File: src/rtl/riscv_lsu_pkg.sv
// riscv_lsu_pkg
// Shared types and helpers for the load/store unit.
//   lsu_size_t   : request size encoding (byte, half, word; 2'b11 acts as word)
//   lsu_state_t  : FSM state encoding for the unit
//   is_word      : true for word-sized requests (both word encodings)
//   is_misaligned: half with addr[0]=1, or word with addr[1:0]!=0
package riscv_lsu_pkg;

    typedef enum logic [1:0] {
        SIZE_BYTE     = 2'b00,
        SIZE_HALF     = 2'b01,
        SIZE_WORD     = 2'b10,
        SIZE_WORD_ALT = 2'b11
    } lsu_size_t;

    typedef enum logic [1:0] {
        ST_IDLE    = 2'b00,
        ST_READ    = 2'b01,
        ST_CAPTURE = 2'b10,
        ST_WRITE   = 2'b11
    } lsu_state_t;

    localparam int unsigned LSU_XLEN = 32;

    // Both 2'b10 and 2'b11 are word accesses, so only the upper bit matters.
    function automatic logic is_word(input lsu_size_t size);
        return size[1];
    endfunction

    function automatic logic is_misaligned(input lsu_size_t size, input logic [1:0] offset);
        return ((size == SIZE_HALF) && offset[0]) || (is_word(size) && (offset != 2'b00));
    endfunction

endpackage

File: src/rtl/riscv_lsu_align.sv
// riscv_lsu_align
// Combinational lane logic for the load/store unit.
//   offset      in  2   byte offset within the word (addr[1:0])
//   size        in  2   access size (lsu_size_t)
//   is_unsigned in  1   zero-extend sub-word loads
//   mem_word    in  32  word read from memory
//   store_data  in  32  right-justified store data
//   load_data   out 32  extracted and extended load value
//   merge_data  out 32  memory word with the store lane replaced
// Half accesses look only at offset[1], so an odd half offset is aligned down.
module riscv_lsu_align
    import riscv_lsu_pkg::*;
(
    input  logic [1:0]  offset,
    input  lsu_size_t   size,
    input  logic        is_unsigned,
    input  logic [31:0] mem_word,
    input  logic [31:0] store_data,
    output logic [31:0] load_data,
    output logic [31:0] merge_data
);

    logic [7:0]  lane_byte;
    logic [15:0] lane_half;

    always_comb begin
        lane_byte = mem_word[{offset, 3'b000} +: 8];
        lane_half = offset[1] ? mem_word[31:16] : mem_word[15:0];

        load_data  = mem_word;
        merge_data = mem_word;
        case (size)
            SIZE_BYTE: begin
                load_data = is_unsigned ? {24'h0, lane_byte} : {{24{lane_byte[7]}}, lane_byte};
                merge_data[{offset, 3'b000} +: 8] = store_data[7:0];
            end
            SIZE_HALF: begin
                load_data = is_unsigned ? {16'h0, lane_half} : {{16{lane_half[15]}}, lane_half};
                merge_data[{offset[1], 4'b0000} +: 16] = store_data[15:0];
            end
            default: begin
                load_data  = mem_word;
                merge_data = store_data;
            end
        endcase
    end

endmodule

File: src/rtl/riscv_lsu.sv
// riscv_lsu
// Load/store unit between the datapath and a word-only synchronous memory.
// Sub-word stores are done as read-modify-write.
//   clk, rst                  clock, asynchronous active-high reset
//   req_valid/req_ready       request handshake (transfer when both high;
//                             req_ready is high only in IDLE)
//   req_write, req_size, req_unsigned, req_addr, req_wdata  request fields
//   rsp_valid                 one-cycle completion pulse
//   rsp_rdata                 extended load data, 0 for stores
//   rsp_error                 misaligned access (only with the macro)
//   dAddress, MemWrite, dWriteData, dReadData  memory port
// Optional feature macro: LSU_MISALIGN_CHECK_EN -- misaligned half/word
// requests are rejected with rsp_error instead of being aligned down.
module riscv_lsu
    import riscv_lsu_pkg::*;
(
    input  logic        clk,
    input  logic        rst,
    input  logic        req_valid,
    output logic        req_ready,
    input  logic        req_write,
    input  logic [1:0]  req_size,
    input  logic        req_unsigned,
    input  logic [31:0] req_addr,
    input  logic [31:0] req_wdata,
    output logic        rsp_valid,
    output logic [31:0] rsp_rdata,
    output logic        rsp_error,
    output logic [31:0] dAddress,
    output logic        MemWrite,
    output logic [31:0] dWriteData,
    input  logic [31:0] dReadData
);

    lsu_state_t  state;
    logic        wr_q;
    lsu_size_t   size_q;
    logic        uns_q;
    logic [1:0]  off_q;
    logic [31:0] wdata_q;
    logic [31:0] load_data;
    logic [31:0] merge_data;
    lsu_size_t   req_sz;
    logic        accept;
    logic        misaligned;

    assign req_sz = lsu_size_t'(req_size);
    assign accept = req_valid && req_ready;

    // Decoded from the state register so reset clears MemWrite immediately.
    assign req_ready = (state == ST_IDLE);
    assign MemWrite  = (state == ST_WRITE);

`ifdef LSU_MISALIGN_CHECK_EN
    logic err_q;
    assign misaligned = is_misaligned(req_sz, req_addr[1:0]);
    assign rsp_error  = err_q;
`else
    assign misaligned = 1'b0;
    assign rsp_error  = 1'b0;
`endif

    riscv_lsu_align u_align (
        .offset      (off_q),
        .size        (size_q),
        .is_unsigned (uns_q),
        .mem_word    (dReadData),
        .store_data  (wdata_q),
        .load_data   (load_data),
        .merge_data  (merge_data)
    );

    always_ff @(posedge clk or posedge rst) begin
        if (rst) begin
            state      <= ST_IDLE;
            wr_q       <= 1'b0;
            size_q     <= SIZE_BYTE;
            uns_q      <= 1'b0;
            off_q      <= 2'b00;
            wdata_q    <= 32'h0;
            dAddress   <= 32'h0;
            dWriteData <= 32'h0;
            rsp_valid  <= 1'b0;
            rsp_rdata  <= 32'h0;
`ifdef LSU_MISALIGN_CHECK_EN
            err_q      <= 1'b0;
`endif
        end else begin
            rsp_valid <= 1'b0;
`ifdef LSU_MISALIGN_CHECK_EN
            err_q     <= 1'b0;
`endif
            case (state)
                ST_IDLE: begin
                    if (accept) begin
                        wr_q    <= req_write;
                        size_q  <= req_sz;
                        uns_q   <= req_unsigned;
                        off_q   <= req_addr[1:0];
                        wdata_q <= req_wdata;
                        if (misaligned) begin
                            // Rejected without touching the memory port.
                            rsp_valid <= 1'b1;
                            rsp_rdata <= 32'h0;
`ifdef LSU_MISALIGN_CHECK_EN
                            err_q     <= 1'b1;
`endif
                        end else begin
                            dAddress <= {req_addr[31:2], 2'b00};
                            if (req_write && is_word(req_sz)) begin
                                dWriteData <= req_wdata;
                                state      <= ST_WRITE;
                            end else begin
                                state <= ST_READ;
                            end
                        end
                    end
                end
                ST_READ: begin
                    state <= ST_CAPTURE;
                end
                ST_CAPTURE: begin
                    if (wr_q) begin
                        dWriteData <= merge_data;
                        state      <= ST_WRITE;
                    end else begin
                        rsp_rdata <= load_data;
                        rsp_valid <= 1'b1;
                        state     <= ST_IDLE;
                    end
                end
                ST_WRITE: begin
                    rsp_rdata <= 32'h0;
                    rsp_valid <= 1'b1;
                    state     <= ST_IDLE;
                end
                default: begin
                    state <= ST_IDLE;
                end
            endcase
        end
    end

endmodule

File: config.mk
export PLATFORM = ihp-sg13g2
export DESIGN_NAME = riscv_lsu
export DESIGN_NICKNAME = d
export VERILOG_FILES = /design/src/rtl/riscv_lsu_pkg.sv /design/src/rtl/riscv_lsu_align.sv /design/src/rtl/riscv_lsu.sv
export SDC_FILE = /design/constraint.sdc
export NUM_CORES = 1
export LEC_CHECK = 0
export ABC_CLOCK_PERIOD_IN_PS = 3600
export BUFFER_PORTS_ARGS = -buffer_cell sg13g2_buf_2
export CORE_ASPECT_RATIO = 0.5
export CORE_MARGIN = 20
export CORE_UTILIZATION = 53
export CTS_CLUSTER_SIZE = 8
export DETAILED_ROUTE_END_ITERATION = 16
export GPL_ROUTABILITY_DRIVEN = 0
export PLACE_DENSITY = 0.82
export REMOVE_ABC_BUFFERS = 1
export SETUP_SLACK_MARGIN = 0.3
export SYNTH_ARGS = -nofsm -noshare
export SYNTH_HDL_FRONTEND = slang
export SYNTH_SLANG_ARGS = --single-unit
File: constraint.sdc
create_clock -name clk -period 3.6 [get_ports clk]
set_input_delay 0 -clock clk [delete_from_list [all_inputs] [get_ports clk]]
set_output_delay 0 -clock clk [all_outputs]
set_load 0.02 [all_outputs]
**Word level (Yosys, flattened, before mapping)**

Cells that the tools add are included.

- Add/subtract/negate cells: 2
- Eq/ne operators: 8
- Shifts and indexed selects: 5
- Mux-type cells: 19
- Reductions and logical operators: 9

Operators with widths:

| cell | count |
|---|---|
| $pmux W32 S2 | 4 |
| $mux W32 | 6 |
| $bwmux W32 | 2 |
| $shift A16 B7 Y32 const A | 1 |
| $shift A8 B7 Y32 const A | 1 |
| $shiftx A16 B7 Y32 | 1 |
| $shiftx A32 B6 Y8 | 1 |
| $shiftx A8 B7 Y32 | 1 |
| $mux W16 | 1 |
| $neg A5 Y7 | 2 |
| $pmux W2 S4 | 1 |
| $mux W2 | 3 |
| $eq A2 B1 Y1 const B | 2 |
| $eq A2 B2 Y1 const B | 2 |
| $logic_not A2 Y1 | 2 |
| $ne A2 B1 Y1 const B | 2 |
| $ne A2 B2 Y1 const B | 2 |
| $reduce_and A2 Y1 | 2 |
| $reduce_and A4 Y1 | 1 |
| $reduce_bool A2 Y1 | 2 |
| $logic_and A1 B1 Y1 | 2 |
| $pmux W1 S2 | 1 |
| $mux W1 | 1 |

- Flip-flop bits (word level): 135
- Bits of input ports: 103
- Output and inout bits: 100

**Logic depth before layout (Yosys ltp)**

- Depth in word-level cells: 6
- Depth in mapped cells: 9

**Modules after synthesis**

A second synthesis with hierarchy kept.

- Cells, all modules: 709
- Area, all modules: 12843.9 um^2

Modules (own cells, without submodules):

| module | instances | cells an instance | area an instance (um^2) |
|---|---|---|---|
| riscv_lsu | 1 | 481 | 10331.2 |
| riscv_lsu_align | 1 | 228 | 2512.7 |

**Worst setup path before layout**

OpenSTA, ideal clock, no wires.

- Path kind: reg-to-reg
- Start: reg state[1]
- End: reg dAddress[10]
- Arrival time: 957 ps
- Data required time: 3481 ps
- Setup slack: 2524 ps
- Cell stages (with the launch flop): 8
- Period minus slack after synthesis: 1076 ps
- Cell sequence: dfrbpq_1 -> buf_8 -> nor2_1 -> nand2_1 -> buf_1 -> buf_4 -> buf_4 -> mux2_1

- Longest elaborated chain between the ends: 3

Ends and longest elaborated chain:

| what | RTL line | source |
|---|---|---|
| from (decl) | riscv_lsu.sv:35 | `lsu_state_t state;` |
| from (signal assigned) | riscv_lsu.sv:75 | `state <= ST_IDLE;` |
| from (signal assigned) | riscv_lsu.sv:112 | `state <= ST_WRITE;` |
| from (signal assigned) | riscv_lsu.sv:114 | `state <= ST_READ;` |
| $logic_not A2 Y1 * | riscv_lsu.sv:51 | `assign req_ready = (state == ST_IDLE);` |
| net req_ready | riscv_lsu.sv:20 | `output logic req_ready,` |
| $logic_and A1 B1 Y1 | riscv_lsu.sv:48 | `assign accept = req_valid && req_ready;` |
| $reduce_and A2 Y1 (no line) * | - |  |
| to (signal assigned) | riscv_lsu.sv:109 | `dAddress <= {req_addr[31:2], 2'b00};` |
| to (decl) | riscv_lsu.sv:29 | `output logic [31:0] dAddress,` |

Mark *: on every way through the listed nets, which the timed path passes. The rest lies on a longest branch.
A chain may end at the register's enable or synchronous reset.

**Worst setup path after layout**

- Start: reg off_q[0]
- End: reg dWriteData[20]

- Longest elaborated chain between the ends: 6
- Elaborated cells between the ends (all ways): 7

Ends and longest elaborated chain:

| what | RTL line | source |
|---|---|---|
| from (decl) | riscv_lsu.sv:39 | `logic [1:0] off_q;` |
| from (signal assigned) | riscv_lsu.sv:99 | `off_q <= req_addr[1:0];` |
| $neg A5 Y7 * | riscv_lsu_align.sv:35 | `merge_data[{offset, 3'b000} +: 8] = store_data[7:0];` |
| $shiftx A8 B7 Y32 / $shift A8 B7 Y32 (equally long branches) | riscv_lsu_align.sv:35 |  |
| $bwmux W32 * | riscv_lsu_align.sv:35 |  |
| $pmux W32 S2 * | riscv_lsu_align.sv:32 | `case (size)` |
| $mux W32 * | riscv_lsu.sv:123 | `if (wr_q) begin` |
| $pmux W32 S2 * | riscv_lsu.sv:93 | `case (state)` |
| to (signal assigned) | riscv_lsu.sv:111 | `dWriteData <= req_wdata;` |
| to (signal assigned) | riscv_lsu.sv:124 | `dWriteData <= merge_data;` |
| to (decl) | riscv_lsu.sv:31 | `output logic [31:0] dWriteData,` |

Mark *: on every way between the ends. The rest lies on a longest branch, timed or not. The select of a mux whose other input is x is not followed.

==> results_dict.tcl <==
set metrics [dict create \
    area_growth_syn_to_layout_pct 41.1 \
    r2r-end "dWriteData[20]$_DFFE_PP0P_" \
    postSynthCellCount 666 \
    start_util_pct 55.9 \
    grt_first_pass_wirelength_um 55600 \
    fill_cells 738 \
    setup_viol 0 \
    ys_ff_latch 135 \
    cts_setup_buffers 0 \
    max_freq_mhz 488 \
    drt-vias-per-instance 7.02 \
    dp_hpwl_um 25500 \
    rows 27 \
    slew_viol_final 0 \
    fin_crit_ns 2.05 \
    cts-root-buf "buf_8" \
    placedCellCount 893 \
    power.static_leakage_nw 479 \
    worst-r2r-setup-slack_ns 1.55 \
    crit_path_end_kind "register" \
    die_y_um 148 \
    pre_cts_slack_ns 1.86 \
    track_usage_pct 13.1 \
    avgSynthCellArea_um2 18.4 \
    min-delay-start "req_addr[6]" \
    hold_path_class "input port to register" \
    synth_comb_area_leader "compound AO/OA/AOI/OAI gates" \
    overflow 0 \
    clock_path_buffers 3 \
    cts_hold_buf 103 \
    synth_compound_area_share_pct 14.6 \
    grt_max_degree 17 \
    fp.dieW_um 255 \
    cp-start-kind "register" \
    whs_path_depth 3 \
    netlist_area_mm2 0.0123 \
    reg2reg_from "off_q[0]$_DFFE_PP0P_" \
    well_tap_count 0 \
    ys_seq_area_share_pct 53.9 \
    fin_tns_setup_ns 0 \
    skew_ns 0.00945 \
    clk_latency_ns 0.37 \
    die_area_mm2 0.0377 \
    layout.nets 1150 \
    drt_iter0_drc 633 \
    worstMarginPinSlew_ns 0.506 \
    yosys.area_share.simple_pct 11.8 \
    reg2reg_depth 7 \
    ys_types 27 \
    first_pass_iters 5 \
    holdPathEnd "dAddress[6]$_DFFE_PP0P_" \
    io_buffers 199 \
    io_pins 203 \
    synthXorXnorAreaFrac_pct 0 \
    max_cap_viol_count 0 \
    violations "fanout limit" \
    fin_ws_ns 1.55 \
    vdd_drop_max_mv 12.1 \
    timing.final.crit_share_pct 57.0 \
    hold_viol_final 0 \
    grt_pass1_vias 7125 \
    htreeDepth 5 \
    coreArea_mm2 0.0219 \
    path_clk_slew_ns 0.03 \
    drc 0 \
    antenna_found_initial 0 \
    wl_per_cell_um 36.3 \
    clock_sinks 135 \
    status "finished with violations" \
    drtAntennaViolNets 0 \
    rsz0062_at_grt "no" \
    cts_buffers 49 \
    synthFlopType "dfrbpq_1" \
    cts_tree "done" \
    wl_um 38200 \
    worst_ep_arrival_time_ns 2.30 \
    critPathMaxFanout 8 \
    drive_above_1_share_pct 24.2 \
    powerDensity_mw_per_mm2 456 \
    relSlewSlack_pct 79.8 \
    crit_required_ns 3.85 \
    antennaDiodeCount 0 \
    fin_cells 1052 \
    dr_total_vias 7382 \
    muxShareOfSynthArea_pct 13.0 \
    fanout_violations 1 \
    ys_warn_count 1 \
    cts-resized-gates 0 \
    path_class "register to register" \
]
==> cell type report <==
| type | count | area (um2) | share of cell area, % |
|---|---|---|---|
| tie cells | 3 | 21.8 | 0.126 |
| inverters | 30 | 165 | 0.953 |
| clock inverters | 7 | 38.1 | 0.220 |
| multi-input cells | 436 | 4840 | 27.9 |
| repair buffers | 392 | 4140 | 23.9 |
| clock buffers | 49 | 1500 | 8.68 |
| flip-flops and latches | 135 | 6610 | 38.2 |
==> flip-flops by register name (all words and copies together) (netlist names) <==
register    count
dAddress       30
dWriteData     32
off_q           2
rsp_rdata      32
rsp_valid       1
size_q          2
state           2
uns_q           1
wdata_q        32
wr_q            1
==> critical path, cell delays in order, from the launching register on <==
cell and delay, ns:
dfrbpq_1 0.27, nor2b_1 0.37, buf_1 0.23, nand2b_1 0.27, mux2_1 0.23, o21ai_1 0.09, nand3_1 0.09, dlygate4sd3_1 0.38
==> layout by cell type, fill, tap and decap left out, drive strengths merged <==
cell         instances
nor3                 7
dfrbpq             135
mux2                88
dlygate4sd3        103
a21oi               40
nor2                 8
nand4               24
inv                 37
o21ai               95
tielo                3
nand2b               3
a221oi               8
and4                 1
a22oi               32
nand3               42
nor4                 1
nor2b               14
nand2               62
and2                 3
a21o                 8
buf                338
==> worst max path at each step <==
stage | startpoint | end | slack (ns)
3_5_place_dp | state[1]$_DFFE_PP0P_ | dAddress[18]$_DFFE_PP0P_ | 1.86
2_1_floorplan | rst | dAddress[10]$_DFFE_PP0P_ | 1.09
5_1_grt | off_q[0]$_DFFE_PP0P_ | dWriteData[20]$_DFFE_PP0P_ | 1.47
3_3_place_gp | state[1]$_DFFE_PP0P_ | dAddress[22]$_DFFE_PP0P_ | 1.92
4_1_cts | off_q[0]$_DFFE_PP0P_ | dWriteData[20]$_DFFE_PP0P_ | 1.64
6_report | off_q[0]$_DFFE_PP0P_ | dWriteData[20]$_DFFE_PP0P_ | 1.55
==> cells in the mapped netlist (all sizes together) (14+ instances only) <==
master  instances  area (um2)
dfrbpq        135        6610
a22oi          32         347
a21oi          40         363
nand2          62         454
nand4          24         261
nand3          42         381
nor2b          14         131
o21ai          95         862
mux2           88        1600
buf            64         655
inv            30         165
==> cell families after synthesis <==
| logic type | count (synthesis) |
|---|---|
| AO/OA/AOI/OAI | 183 |
| flip-flops | 135 |
| AND/OR/NAND/NOR | 165 |
| other | 1 |
| multiplexers | 88 |
| buffers and inverters | 94 |
==> layer usage <==
| layer | GRT usage (%) | routed length, um | up-vias |
|---|---|---|---|
| Metal1 | - | - | 3257 |
| Metal2 | 34.7 | 18900 | 3431 |
| Metal3 | 17.4 | 14200 | 655 |
| Metal4 | 2.08 | 4670 | 39 |
| Metal5 | 0.438 | 527 | - |
==> through the flow <==
| step | area [um2] | hold slack (ns) | utilization (%) | total power (W) |
|---|---|---|---|---|
| 2_1_floorplan | 11600 | 0.127 | - | 0.00483 |
| 3_3_place_gp | 14100 | 0.192 | 64.2 | 0.00567 |
| 3_5_place_dp | 14100 | 0.193 | 64.2 | 0.00576 |
| 4_1_cts | 17300 | 0.168 | 78.9 | 0.00772 |
| 5_1_grt | 17300 | 0.161 | 78.9 | 0.00817 |
| 6_report | 17300 | 0.185 | 78.9 | 0.00790 |
==> power breakdown <==
group	internal [W]	total (W)	switching, W
clock network	0.00132	0.00190	0.000576
registers	0.00304	0.00339	0.000349
logic	0.00106	0.00261	0.00155
total	0.00542	0.00790	0.00248
No activity file was read; power rests on OpenSTA's default activity.
